<file path="config.mk">
export PLATFORM = ihp-sg13g2
export DESIGN_NAME = mem_stage_ctrl
export DESIGN_NICKNAME = d
export VERILOG_FILES = /design/src/rtl/mem_stage_ctrl.sv
export SDC_FILE = /design/constraint.sdc
export NUM_CORES = 1
export LEC_CHECK = 0
export BUFFER_PORTS_ARGS = -buffer_cell sg13g2_buf_2
export CAP_MARGIN = 0
export CORE_UTILIZATION = 45
export DETAILED_ROUTE_END_ITERATION = 10
export PLACE_DENSITY = 0.72
export SLEW_MARGIN = 20
export SYNTH_ARGS = -nofsm -noshare
export SYNTH_HDL_FRONTEND = slang
export SYNTH_SLANG_ARGS = --single-unit
</file>
<file path="constraint.sdc">
create_clock -name Clk -period 2.8 [get_ports Clk]
set_input_delay 0.14 -clock Clk [delete_from_list [all_inputs] [get_ports Clk]]
set_output_delay 0.14 -clock Clk [all_outputs]
set_load 0.02 [all_outputs]
</file>
<file path="src/rtl/mem_stage_ctrl.sv">
// MEM-stage memory access controller.
// Turns pipeline load/store requests into single-beat requests on the backing-memory
// bus, stalls the pipeline while the bus is busy, and reports misaligned accesses and
// ack timeouts. Sub-word stores are lane-replicated and sub-word loads are extended.
module mem_stage_ctrl #(
   parameter int ACK_TIMEOUT = 255
) (
   input  logic        Clk,
   input  logic        Reset,
   input  logic        MemRead,
   input  logic        MemWrite,
   input  logic [1:0]  MemSize,
   input  logic        MemSigned,
   input  logic [31:0] Address,
   input  logic [31:0] WriteData,
   output logic [31:0] ReadData,
   output logic        Stall,
   output logic        AlignErr,
   output logic        BusErr,
   output logic        BusReq,
   output logic        BusWe,
   output logic [31:0] BusAddr,
   output logic [31:0] BusWData,
   output logic [3:0]  BusBe,
   input  logic        BusAck,
   input  logic [31:0] BusRData
);

   localparam int CNT_W = (ACK_TIMEOUT < 2) ? 1 : $clog2(ACK_TIMEOUT + 1);
   // Counter value in the last REQ cycle that may still accept an ack
   localparam logic [CNT_W-1:0] CNT_LAST = CNT_W'(ACK_TIMEOUT - 1);

   typedef enum logic [1:0] {
      IDLE = 2'd0,
      REQ  = 2'd1,
      DONE = 2'd2
   } state_t;

   state_t            state;
   state_t            state_nxt;

   logic              access_vld;
   logic              misaligned;
   logic [3:0]        be_nxt;
   logic [31:0]       wdata_nxt;

   logic              stall_c;
   logic              latch_en;
   logic              align_hit;
   logic              ack_hit;
   logic              timeout_hit;

   logic [31:0]       addr_q;
   logic [31:0]       wdata_q;
   logic [3:0]        be_q;
   logic [1:0]        size_q;
   logic              signed_q;
   logic              we_q;
   logic [CNT_W-1:0]  cnt;

   // Select the addressed lane of a bus word and extend it to 32 bits.
   // Size 2'b11 falls into the word case.
   function automatic logic [31:0] load_extend(
      input logic [1:0]  size,
      input logic        sgn,
      input logic [1:0]  lane,
      input logic [31:0] word
   );
      logic signed [7:0]  b;
      logic signed [15:0] h;
      logic signed [31:0] ext;
      case (lane)
         2'd0:    b = word[7:0];
         2'd1:    b = word[15:8];
         2'd2:    b = word[23:16];
         default: b = word[31:24];
      endcase
      h = lane[1] ? word[31:16] : word[15:0];
      case (size)
         2'b10: begin
            if (sgn) ext = b;
            else     ext = {24'd0, b};
         end
         2'b01: begin
            if (sgn) ext = h;
            else     ext = {16'd0, h};
         end
         default: ext = word;
      endcase
      return ext;
   endfunction

   // Decode the incoming request: alignment, byte enables and replicated store data
   always_comb begin
      access_vld = MemRead | MemWrite;
      misaligned = 1'b0;
      be_nxt     = 4'b1111;
      wdata_nxt  = WriteData;
      case (MemSize)
         2'b01: begin
            misaligned = Address[0];
            be_nxt     = Address[1] ? 4'b1100 : 4'b0011;
            wdata_nxt  = {2{WriteData[15:0]}};
         end
         2'b10: begin
            be_nxt    = 4'b0001 << Address[1:0];
            wdata_nxt = {4{WriteData[7:0]}};
         end
         default: misaligned = (Address[1:0] != 2'b00);
      endcase
   end

   // Next-state and per-cycle control; requests are only looked at in IDLE
   always_comb begin
      state_nxt   = state;
      stall_c     = 1'b0;
      BusReq      = 1'b0;
      latch_en    = 1'b0;
      align_hit   = 1'b0;
      ack_hit     = 1'b0;
      timeout_hit = 1'b0;
      case (state)
         IDLE: begin
            if (access_vld) begin
               if (misaligned) begin
                  align_hit = 1'b1;
               end else begin
                  stall_c   = 1'b1;
                  latch_en  = 1'b1;
                  state_nxt = REQ;
               end
            end
         end
         REQ: begin
            BusReq  = 1'b1;
            stall_c = 1'b1;
            if (BusAck) begin
               ack_hit   = 1'b1;
               state_nxt = DONE;
            end else if (cnt == CNT_LAST) begin
               timeout_hit = 1'b1;
               state_nxt   = DONE;
            end
         end
         DONE:    state_nxt = IDLE;
         default: state_nxt = IDLE;
      endcase
   end

   // Reset must drop the stall at once, even while a request is presented in IDLE
   assign Stall    = stall_c & ~Reset;
   assign BusWe    = (state == REQ) & we_q;
   assign BusAddr  = {addr_q[31:2], 2'b00};
   assign BusWData = wdata_q;
   assign BusBe    = be_q;

   // State register
   always_ff @(posedge Clk or posedge Reset) begin
      if (Reset) state <= IDLE;
      else       state <= state_nxt;
   end

   // Capture the accepted access so the bus sees stable values for the whole request
   always_ff @(posedge Clk or posedge Reset) begin
      if (Reset) begin
         addr_q   <= '0;
         wdata_q  <= '0;
         be_q     <= '0;
         size_q   <= '0;
         signed_q <= 1'b0;
         we_q     <= 1'b0;
      end else if (latch_en) begin
         addr_q   <= Address;
         wdata_q  <= wdata_nxt;
         be_q     <= be_nxt;
         size_q   <= MemSize;
         signed_q <= MemSigned;
         we_q     <= MemWrite;
      end
   end

   // Count REQ cycles without an ack, restarting for every accepted access
   always_ff @(posedge Clk or posedge Reset) begin
      if (Reset) begin
         cnt <= '0;
      end else if (latch_en) begin
         cnt <= '0;
      end else if ((state == REQ) && !BusAck) begin
         cnt <= cnt + 1'b1;
      end
   end

   // Error pulses and load result; a store completion leaves ReadData untouched
   always_ff @(posedge Clk or posedge Reset) begin
      if (Reset) begin
         AlignErr <= 1'b0;
         BusErr   <= 1'b0;
         ReadData <= '0;
      end else begin
         AlignErr <= align_hit;
         BusErr   <= timeout_hit;
         if (align_hit || timeout_hit) begin
            ReadData <= '0;
         end else if (ack_hit && !we_q) begin
            ReadData <= load_extend(size_q, signed_q, addr_q[1:0], BusRData);
         end
      end
   end

endmodule

</file>
# Yosys cells after proc, flatten, opt, wreduce, memory -nomap -nowiden
# Index checks and enable logic that the tools add are counted.
[word_totals]
ff_bits = 116
in_bits = 104
word_cells = 70
[op_classes]
add_sub_neg = 1
n_eq_ne = 11
shift = 1
mux = 31
bitwise_logic = 4
n_reduce_logical = 11
[ops]
columns = ["cell", "count"]
rows = [
  ["2-to-1 mux 32 bit", 4],
  ["one-hot mux 32 bit (2 select lines)", 2],
  ["one-hot mux 8 bit (3 select lines)", 1],
  ["2-to-1 mux 16 bit", 1],
  ["2-to-1 mux 8 bit", 2],
  ["2-to-1 mux 1 bit", 12],
  ["adder 8 x 1 -> 8 bit, second input constant", 1],
  ["equality test 2 x 1 -> 1 bit, second input constant", 4],
  ["equality test 8 bit, second input constant", 1],
  ["2-to-1 mux 2 bit", 4],
  ["one-hot mux 4 bit (2 select lines)", 1],
  ["equality test 2 bit, second input constant", 3],
  ["nonzero test 2 bit", 3],
  ["logical NOT 2 bit", 2],
  ["2-to-1 mux 4 bit", 1],
  ["!= test 2 bit, second input constant", 2],
  ["one-hot mux 1 bit (2 select lines)", 2],
  ["one-hot mux 2 bit (2 select lines)", 1],
  ["<< shifter 1 x 2 -> 4 bit, first input constant", 1],
  ["!= test 3 bit, second input constant", 1],
  ["AND reduction 3 bit", 1],
  ["bitwise AND 1 bit", 2],
  ["logical AND 1 bit", 2],
  ["logical NOT 1 bit", 2],
  ["other kinds (3)", 3],
]

# Longest topological paths before layout
# Gate-level depths: netlist (run 1).
[depth]
word_depth = 7
ltp_mapped = 9

# Least setup slack after synthesis (run 1)
# OpenSTA, ideal clock, no wires.
[synth_path]
kind = "flip-flop to flip-flop"
startpoint = "reg cnt[4]"
endpoint = "reg ReadData[16]"
setup_time_ps = 119
arrival_ps = 1021
required_time_ps = 2681
slack_ps = 1660
stages_incl_launch_ff = 8
path_cell_list = "dfrbpq_1 nand4_1 nor4_2 a21oi_2 and2_1 buf_8 buf_16 a21o_1"
[synth_between]
elab_chain_cells = 6
[synth_rtl]
columns = ["item", "line", "source"]
rows = [
  ["start: declaration", "59", "logic [CNT_W-1:0] cnt;"],
  ["start signal: assignment", "189", "cnt <= cnt + 1'b1;"],
  ["equality test 8 bit (*)", "140", "end else if (cnt == CNT_LAST) begin"],
  ["2-to-1 mux 1 bit (*)", "140", ""],
  ["2-to-1 mux 1 bit (*)", "137", "if (BusAck) begin"],
  ["2-to-1 mux 1 bit (*)", "122", "case (state)"],
  ["logical OR 1 bit (*)", "202", "if (align_hit || timeout_hit) begin"],
  ["2-to-1 mux 32 bit / nonzero test 2 bit (equally long branches)", "-", ""],
  ["end signal: assignment", "205", "ReadData <= load_extend(size_q, signed_q, addr_q[1:0], BusRData);"],
  ["end: declaration", "16", "output logic [31:0] ReadData,"],
]
# Every way passes the cells marked *; elsewhere a longest branch is shown, timed or not.
# A chain may end at the register's enable or synchronous reset.

# Worst setup path after layout (run 1)
[layout_path]
startpoint = "in Address[1]"
endpoint = "out Stall"
[layout_between]
elab_chain_cells = 6
[layout_rtl]
columns = ["item", "line", "source"]
rows = [
  ["start: declaration", "14", "input logic [31:0] Address,"],
  ["nonzero test 2 bit", "109", "default: misaligned = (Address[1:0] != 2'b00);"],
  ["one-hot mux 1 bit (2 select lines)", "99", "case (MemSize)"],
  ["2-to-1 mux 1 bit", "125", "if (misaligned) begin"],
  ["2-to-1 mux 1 bit", "124", "if (access_vld) begin"],
  ["one-hot mux 1 bit (2 select lines)", "122", ""],
  ["bitwise AND 1 bit", "151", "assign Stall = stall_c & ~Reset;"],
  ["end: declaration", "17", "output logic Stall,"],
]
# Every way passes these cells.

==> results of run 1 <==
## repair_timing
item,CTS,global route
setup buffers,0,0
hold buffers,59,2
hold endpoints to repair,55,2
## worst reg2reg max path, delay by kind of cell (launching register included)
kind	cells	stage delay [ps]
flip-flops	1	180
buffers and inverters	4	880
AND/OR/NAND/NOR	3	520
AO/OA/AOI/OAI	2	110
## power by group
| group | internal, mW | switching [mW] |
|---|---|---|
| sequential | 3.08 | 0.249 |
| combinational | 0.770 | 1.03 |
| clock | 1.70 | 0.664 |
## routing by layer
layer | up-vias | GRT usage
Metal3 | 132 | 0.149
Metal2 | 2512 | 0.265
Metal5 | - | 0
Metal1 | 2782 | -
Metal4 | 0 | 0
## flip-flops by register name, indices dropped and copies added, names as in the netlist
register / flops
BusWData: 32
ReadData: 32
addr_q: 32
cnt: 8
BusBe: 4
size_q: 2
state: 2
AlignErr: 1
BusErr: 1
signed_q: 1
we_q: 1
## cell usage after synthesis, types with 7 or more instances
library cell  number  area (um^2)
buf_2             16          145
nand3_1           14          127
inv_1             38          207
nor2b_1           12          109
nand2_1           71          515
a21oi_1           49          445
nand2b_1           8         72.6
dfrbpq_1         116         5680
and2_1            23          209
nor3_1             7         63.5
o21ai_1           77          699
a221oi_1           8          116
a21o_1            17          216
mux2_1            51          925
buf_1             49          356
nor2_1            13         94.3
a22oi_1           13          141
## path summary, 6_finish.rpt
kind / from / endpoint / slack [ps] / cells after the start
min in group asynchronous: Reset / addr_q[14] / 150 / 2
max in group asynchronous: Reset / addr_q[31] / 1920 / 5
max: Address[1] / Stall / 920 / 9
min reg2reg: BusWData[13] / BusWData[13] / 290 / 2
min: BusRData[5] / ReadData[5] / 10 / 3
max reg2reg: state[1] / ReadData[3] / 980 / 9
## stage by stage
stage,instance area (um^2),hold WS (ps)
finish,14900,10.9
global route,14900,8.00
floorplan,10700,271
CTS,14800,0.0859
detailed placement,12300,277
global placement,12300,274
## layout make-up
class | instances | share of cell area
sequential | 116 | 0.382
multi-input combinational | 389 | 0.275
timing repair buffer | 327 | 0.222
clock buffer | 49 | 0.101
inverter | 38 | 0.0139
clock inverter | 12 | 0.00439
tie | 2 | 0.000976
## logic make-up (layout without fill, tap and decap cells)
kind of cell,after synthesis,after routing
compound gates,166,166
xor+xnor,7,7
buf+inv,111,426
flops,116,116
mux,51,51
other cells,1,2
simple gates,165,165
==> flow_metrics.py, run 1 <==
metrics = {
    "floorplanning": {
        "well_tap_count": 0,
        "die_width_um": 189,
        "rows": 40,
        "dieArea_mm2": 0.0356,
        "start_util": 0.460,
        "pin_count": 209,
        "die_y_um": 189,
        "core-area_mm2": 0.0232,
    },
    "drt": {
        "drt-initial-drc-count": 361,
        "dr_wl_metal4_um": 648,
        "dr_wl_metal3_mm": 11.5,
        "vias": 5426,
        "highest_layer": "Metal4",
        "drc": 0,
        "first_pass_iters": 5,
        "wl_metal2_mm": 14.6,
        "avgViaCountPerCell": 5.82,
        "wl_mm": 26.8,
        "drtAntennaViolNets": 0,
        "wl_per_cell_um": 28.7,
    },
    "placement": {
        "placed_cells": 811,
        "portBuffers": 206,
        "finalWeightedCongestion": 0.600,
        "hpwl_mm": 20.5,
        "place_ws_ps": 920,
    },
    "run_status": {
        "status": "finished with violations",
        "violations": "fanout limit",
    },
    "critical_path": {
        "crit_slowest_cell": "dlygate4sd3_1",
        "cp_top_family": "buffers and inverters",
        "crit_arrival_ps": 1740,
        "crit_type": "input port to primary output",
        "crit_top_cell": "buf_1",
        "cp_data_required_time_ps": 2660,
        "critPathLaunchType": "input port",
        "path_max_fanout": 7,
        "crit_path_cell_trace": "dlygate4sd3_1, buf_2, a21oi_1, o21ai_1, buf_1, buf_1, buf_1, a21oi_1, buf_2",
        "max_stage_delay_ps": 350,
        "path_buf_inv": 6,
        "end_kind": "primary output",
    },
    "synthesis": {
        "synth-main-ff-cell": "dfrbpq_1",
        "postSynthAreaPerCell_um2": 17.3,
        "yosys.area_share.simple": 0.133,
        "synth_seq_cells": 116,
        "synth_xor_area_frac": 0.00955,
        "synth_mux_area_frac": 0.0869,
        "synth_comb_area_leader": "compound AO/OA/AOI/OAI gates",
        "yosys_warnings": 1,
        "synth_area_mm2": 0.0106,
        "synth.yosys.seq_area_share": 0.534,
        "netlist_instances": 617,
        "synth_compound_area_frac": 0.155,
        "ys_types": 33,
    },
    "timing": {
        "finalSetupViolations": 0,
        "post-route-period-util": 0.673,
        "skew_ps": 7.58,
        "tightest_slew_ps": 337,
        "drv_fanout": 1,
        "fmax_mhz": 531,
        "fin_tns_setup_ps": 0,
        "slew_violations": 0,
        "max_slew_margin": 0.866,
        "fin_ws_ps": 915,
        "period_minus_slack_ps": 1880,
        "rsz0062_at_grt": "no",
        "hold_viol_final": 0,
    },
    "global_routing": {
        "grt_max_degree": 17,
        "antenna_found_initial": 0,
        "overflow": 0,
        "grt_pass1_wl_mm": 41.0,
        "grt_pass1_vias": 5689,
        "track_usage": 0.100,
    },
    "final_layout": {
        "seqCellArea_mm2": 0.00568,
        "final_cell_mix": "buf_2, dfrbpq_1, o21ai_1",
        "drive_above_1_share": 0.284,
        "final_nets": 1027,
        "layout_commonest_cell": "buf_2",
        "stdcell_count": 933,
        "area_growth_pct": 39.6,
        "n_antenna_cell": 0,
        "multi_input_comb_area_mm2": 0.00409,
        "final_core_util": 0.642,
        "nFillCells": 1081,
    },
    "run": {
        "maxCapViolations": 0,
    },
    "clocking": {
        "clock-sinks": 116,
        "clock_path_buffers": 3,
        "cts_buffers": 49,
        "cts_max_level": 5,
        "clkLatencyLatePin_ps": 370,
        "cts_tree": "built",
        "root_buffer": "buf_8",
        "path_clk_slew_ps": 20,
        "postCtsResizedCells": 0,
    },
    "pwr": {
        "leakagePower_nw": 659,
        "powerDensity_mw_per_mm2": 504,
        "vdd_drop_max_mv": 5.52,
        "power_mw": 7.49,
    },
    "min_path": {
        "hp-class": "input port to flop",
    },
}
Note: power is estimated with default switching activity, not from simulation.
==> inputs of run 2 (changes only) <==
- clock period: 2.8 -> 1.8 ns (I/O delays scaled with it)
==> run 2 against run 1 <==
- the run still ends with fanout limit unresolved
- combinational power rose by 59%
- cell area rose by 2.9%
- non-clock buffer count rose by 29
- global-route usage rose by 0.40 points
- core utilization rose by 1.8 points
- largest power group unchanged
- highest routed layer unchanged
==> flow_metrics.py, run 2 (same netlist as run 1, synthesis figures left out) <==
metrics = {
    "run_status": {
        "status": "finished with violations",
        "violations": "fanout limit",
    },
    "drt": {
        "drtAntennaViolNets": 0,
        "wl_per_cell_um": 29.2,
        "first_pass_iters": 5,
        "drc": 0,
        "avgViaCountPerCell": 5.86,
        "vias": 5634,
        "wl_mm": 28.1,
        "drt-initial-drc-count": 446,
    },
    "timing": {
        "fmax_mhz": 594,
        "post-route-period-util": 0.936,
        "rsz0062_at_grt": "no",
        "period_minus_slack_ps": 1680,
        "skew_ps": 18.4,
        "hold_viol_final": 0,
        "max_slew_margin": 0.850,
        "tightest_slew_ps": 376,
        "slew_violations": 0,
        "fin_tns_setup_ps": 0,
        "finalSetupViolations": 0,
        "drv_fanout": 1,
    },
    "final_layout": {
        "nFillCells": 1068,
        "area_growth_pct": 43.6,
        "n_antenna_cell": 0,
        "final_nets": 1056,
        "final_cell_mix": "buf_2, dfrbpq_1, dlygate4sd3_1",
        "layout_commonest_cell": "buf_2",
        "stdcell_count": 962,
        "drive_above_1_share": 0.285,
    },
    "run": {
        "maxCapViolations": 0,
    },
    "critical_path": {
        "critPathLaunchType": "flop",
        "cp_data_required_time_ps": 2020,
        "path_max_fanout": 7,
        "crit_arrival_ps": 1900,
        "crit_type": "flop to flop",
        "end_kind": "flop",
        "max_stage_delay_ps": 440,
        "crit_slowest_cell": "dlygate4sd3_1",
        "crit_path_cell_trace": "nor2b_1, a21oi_1, nor3_2, a221oi_1, dlygate4sd3_1, o21ai_1",
    },
    "global_routing": {
        "grt_max_degree": 17,
        "grt_pass1_wl_mm": 42.1,
        "antenna_found_initial": 0,
        "track_usage": 0.104,
        "overflow": 0,
        "grt_pass1_vias": 5751,
    },
    "placement": {
        "hpwl_mm": 20.8,
        "finalWeightedCongestion": 0.607,
        "placed_cells": 818,
        "portBuffers": 206,
    },
    "floorplanning": {
        "well_tap_count": 0,
        "dieArea_mm2": 0.0356,
        "die_width_um": 189,
        "rows": 40,
        "start_util": 0.460,
        "die_y_um": 189,
        "core-area_mm2": 0.0232,
        "pin_count": 209,
    },
    "clocking": {
        "clock-sinks": 116,
        "root_buffer": "buf_8",
        "clock_path_buffers": 3,
        "cts_buffers": 49,
        "path_clk_slew_ps": 20,
        "cts_max_level": 5,
        "cts_tree": "built",
        "clkLatencyLatePin_ps": 370,
    },
    "pwr": {
        "vdd_drop_max_mv": 26.3,
        "powerDensity_mw_per_mm2": 768,
        "leakagePower_nw": 638,
    },
    "min_path": {
        "hp-class": "input port to flop",
    },
}
run 2: cell types whose count changed in the layout (fill, tap and decap cells not counted), sizes merged:
cell and change:
dlygate4sd3 +21, buf +8
run 2: power by group:
group,internal [mW],switching [mW]
clock network,2.65,1.04
registers,4.79,0.389
logic,1.24,1.63
run 2: worst max-delay path: cells and delay by family (launching register included):
family / cells / cell delay (ps)
AO/OA/AOI/OAI: 3 / 360
buffers and inverters: 1 / 440
flip-flops: 1 / 240
AND/OR/NAND/NOR: 2 / 500
run 2: cell type report:
type	count	area, um^2	share of cell area
tie	2	14.5	0.000949
sequential	116	5680	0.372
inverter	38	209	0.0136
clock inverter	12	65.3	0.00427
multi-input combinational	389	4100	0.268
timing repair buffer	356	3720	0.243
clock buffer	49	1500	0.0984
run 2: stage by stage:
stage	area, um^2	utilization	setup slack, ps	hold WS (ps)	power, mW
3_3_place_gp	12400	0.534	453	274	7.83
4_1_cts	15300	0.660	70.9	0.426	11.7
6_report	15300	0.660	115	23.3	11.7
5_1_grt	15300	0.660	43.6	5.87	12.2
2_1_floorplan	10700	-	485	221	6.88
3_5_place_dp	12400	0.534	384	276	7.91
run 2: what timing repair did:
item | 4_1_cts | 5_1_grt
setup endpoints to repair | 0 | 6
setup buffers | 0 | 1
gates resized for setup | 0 | 1
endpoints found under the hold margin | 82 | 0
hold buffers | 82 | 0
run 2: final timing paths:
| check | cells past startpoint | startpoint | slack, ps | to |
|---|---|---|---|---|
| worst min-delay path | 4 | WriteData[15] | 20 | BusWData[15] |
| worst max register to register | 6 | size_q[1] | 120 | ReadData[1] |
| worst max-delay path | 6 | size_q[1] | 120 | ReadData[1] |
| max in group asynchronous | 6 | Reset | 800 | addr_q[14] |
| min in group asynchronous | 3 | Reset | 380 | addr_q[1] |
| worst min register to register | 2 | BusWData[14] | 280 | BusWData[14] |
run 2: per-layer routing:
metal   vias to the layer above  GRT usage  routed length (um)
Metal1                     2840          -                   -
Metal2                     2585      0.273               15100
Metal3                      209      0.154               11800
Metal4                        0    0.00363                1210
Metal5                        -          0                   0
==> inputs of run 3 (changes only) <==
- CELL_PAD_IN_SITES_DETAIL_PLACEMENT: not set -> 0
- CELL_PAD_IN_SITES_GLOBAL_PLACEMENT: not set -> 1
- CORE_UTILIZATION: 45 -> 40
- PLACE_DENSITY: 0.72 -> not set
- PLACE_DENSITY_LB_ADDON: not set -> 0.1
- TNS_END_PERCENT: not set -> 10
==> run 3 against run 2 <==
- the run still ends with fanout limit unresolved
- critical path type unchanged
- clock power is essentially flat
- non-clock buffer count up 9
- largest power group unchanged
- critical path depth did not move
- total power decreased by 1.1%
- register-to-register slack better by 70 ps
- sequential share of layout area fell by 0.34 points
==> flow_metrics.py, run 3 (same netlist as run 1, synthesis figures left out) <==
metrics = {
    "clocking": {
        "clock_path_buffers": 3,
        "clkLatencyLatePin_ps": 370,
        "cts_buffers": 49,
        "root_buffer": "buf_8",
        "postCtsResizedCells": 0,
        "cts_max_level": 5,
        "clock-sinks": 116,
        "cts_tree": "built",
        "path_clk_slew_ps": 20,
    },
    "pwr": {
        "powerDensity_mw_per_mm2": 753,
        "leakagePower_nw": 786,
        "vdd_drop_max_mv": 13.0,
        "power_mw": 11.6,
    },
    "final_layout": {
        "layout_commonest_cell": "buf_2",
        "stdcell_count": 971,
        "nFillCells": 1353,
        "drive_above_1_share": 0.279,
        "final_core_util": 0.597,
        "n_antenna_cell": 0,
        "final_nets": 1065,
        "final_cell_mix": "buf_2, dfrbpq_1, dlygate4sd3_1",
        "area_growth_pct": 44.9,
    },
    "floorplanning": {
        "core-area_mm2": 0.0258,
        "rows": 42,
        "well_tap_count": 0,
        "die_y_um": 198,
        "dieArea_mm2": 0.0393,
        "pin_count": 209,
        "start_util": 0.412,
        "die_width_um": 198,
    },
    "global_routing": {
        "overflow": 0,
        "antenna_found_initial": 0,
        "grt_max_degree": 17,
        "grt_pass1_wl_mm": 40.2,
        "grt_pass1_vias": 5799,
        "track_usage": 0.0892,
    },
    "run_status": {
        "violations": "fanout limit",
        "status": "finished with violations",
    },
    "timing": {
        "hold_ws_ps": 23.2,
        "fin_tns_setup_ps": 0,
        "tightest_slew_ps": 344,
        "skew_ps": 7.71,
        "hold_viol_final": 0,
        "max_slew_margin": 0.863,
        "slew_violations": 0,
        "finalSetupViolations": 0,
        "period_minus_slack_ps": 1610,
        "post-route-period-util": 0.895,
        "drv_fanout": 1,
        "rsz0062_at_grt": "no",
        "fmax_mhz": 621,
    },
    "critical_path": {
        "cp_top_family": "simple AND/OR/NAND/NOR gates",
        "crit_path_cell_trace": "nor2b_1, a21oi_1, nor3_2, a221oi_1, dlygate4sd3_1, o21ai_1",
        "end_kind": "flop",
        "critPathLaunchType": "flop",
        "path_buf_inv": 1,
        "crit_type": "flop to flop",
        "max_stage_delay_ps": 410,
        "crit_slowest_cell": "dlygate4sd3_1",
        "path_max_fanout": 7,
        "cp_data_required_time_ps": 2030,
        "crit_arrival_ps": 1840,
    },
    "placement": {
        "placed_cells": 818,
        "hpwl_mm": 20.2,
        "finalWeightedCongestion": 0.557,
        "portBuffers": 206,
    },
    "drt": {
        "drt-initial-drc-count": 219,
        "drc": 0,
        "vias": 5394,
        "dr_wl_metal3_mm": 12.0,
        "avgViaCountPerCell": 5.56,
        "wl_per_cell_um": 27.0,
        "wl_metal2_mm": 13.6,
        "dr_wl_metal4_um": 557,
        "drtAntennaViolNets": 0,
        "wl_mm": 26.2,
        "first_pass_iters": 4,
    },
    "run": {
        "maxCapViolations": 0,
    },
    "min_path": {
        "hp-class": "input port to flop",
    },
}
run 3: final timing paths:
path	cells after the start	endpoint	start	slack [ps]
max	6	ReadData[1]	size_q[1]	190
min reg2reg	2	BusWData[22]	BusWData[22]	280
max reg2reg	6	ReadData[1]	size_q[1]	190
min in group asynchronous	3	BusErr	Reset	380
min	4	ReadData[25]	BusRData[25]	20
max in group asynchronous	5	ReadData[16]	Reset	870
run 3: per-layer routing:
metal	share of wire	GRT usage	up-vias
Metal2	0.52	0.217	2461
Metal1	-	-	2857
Metal4	0.021	0	0
Metal3	0.46	0.147	76
Metal5	0	0	-
run 3: tightest hold or removal path, delay by kind of cell:
family,cells,cell delay (ps)
compound gates,2,150
buf+inv,1,70
simple gates,1,40
run 3: final cells by class:
class / count / area [um^2] / area share
clock buffer: 49 / 1500 / 0.0975
inverter: 38 / 209 / 0.0135
sequential: 116 / 5680 / 0.368
multi-input combinational: 389 / 4090 / 0.265
tie: 2 / 14.5 / 0.000941
timing repair buffer: 365 / 3860 / 0.250
clock inverter: 12 / 65.3 / 0.00423
run 3: metrics by stage:
stage          cell area (um^2)  setup WS [ps]
2_1_floorplan             10700            485
3_3_place_gp              12400            425
3_5_place_dp              12400            327
4_1_cts                   15400            107
5_1_grt                   15400           40.6
6_report                  15400            189
run 3: where the power goes:
| part | internal, mW | switching, mW |
|---|---|---|
| registers | 4.79 | 0.368 |
| clock network | 2.65 | 1.02 |
| logic | 1.25 | 1.54 |
| total | 8.69 | 2.92 |
run 3: what timing repair did:
action,in CTS,in global routing
endpoints found under the hold margin,81,0
setup endpoints to repair,0,2
hold buffers,91,0
setup buffers,0,1
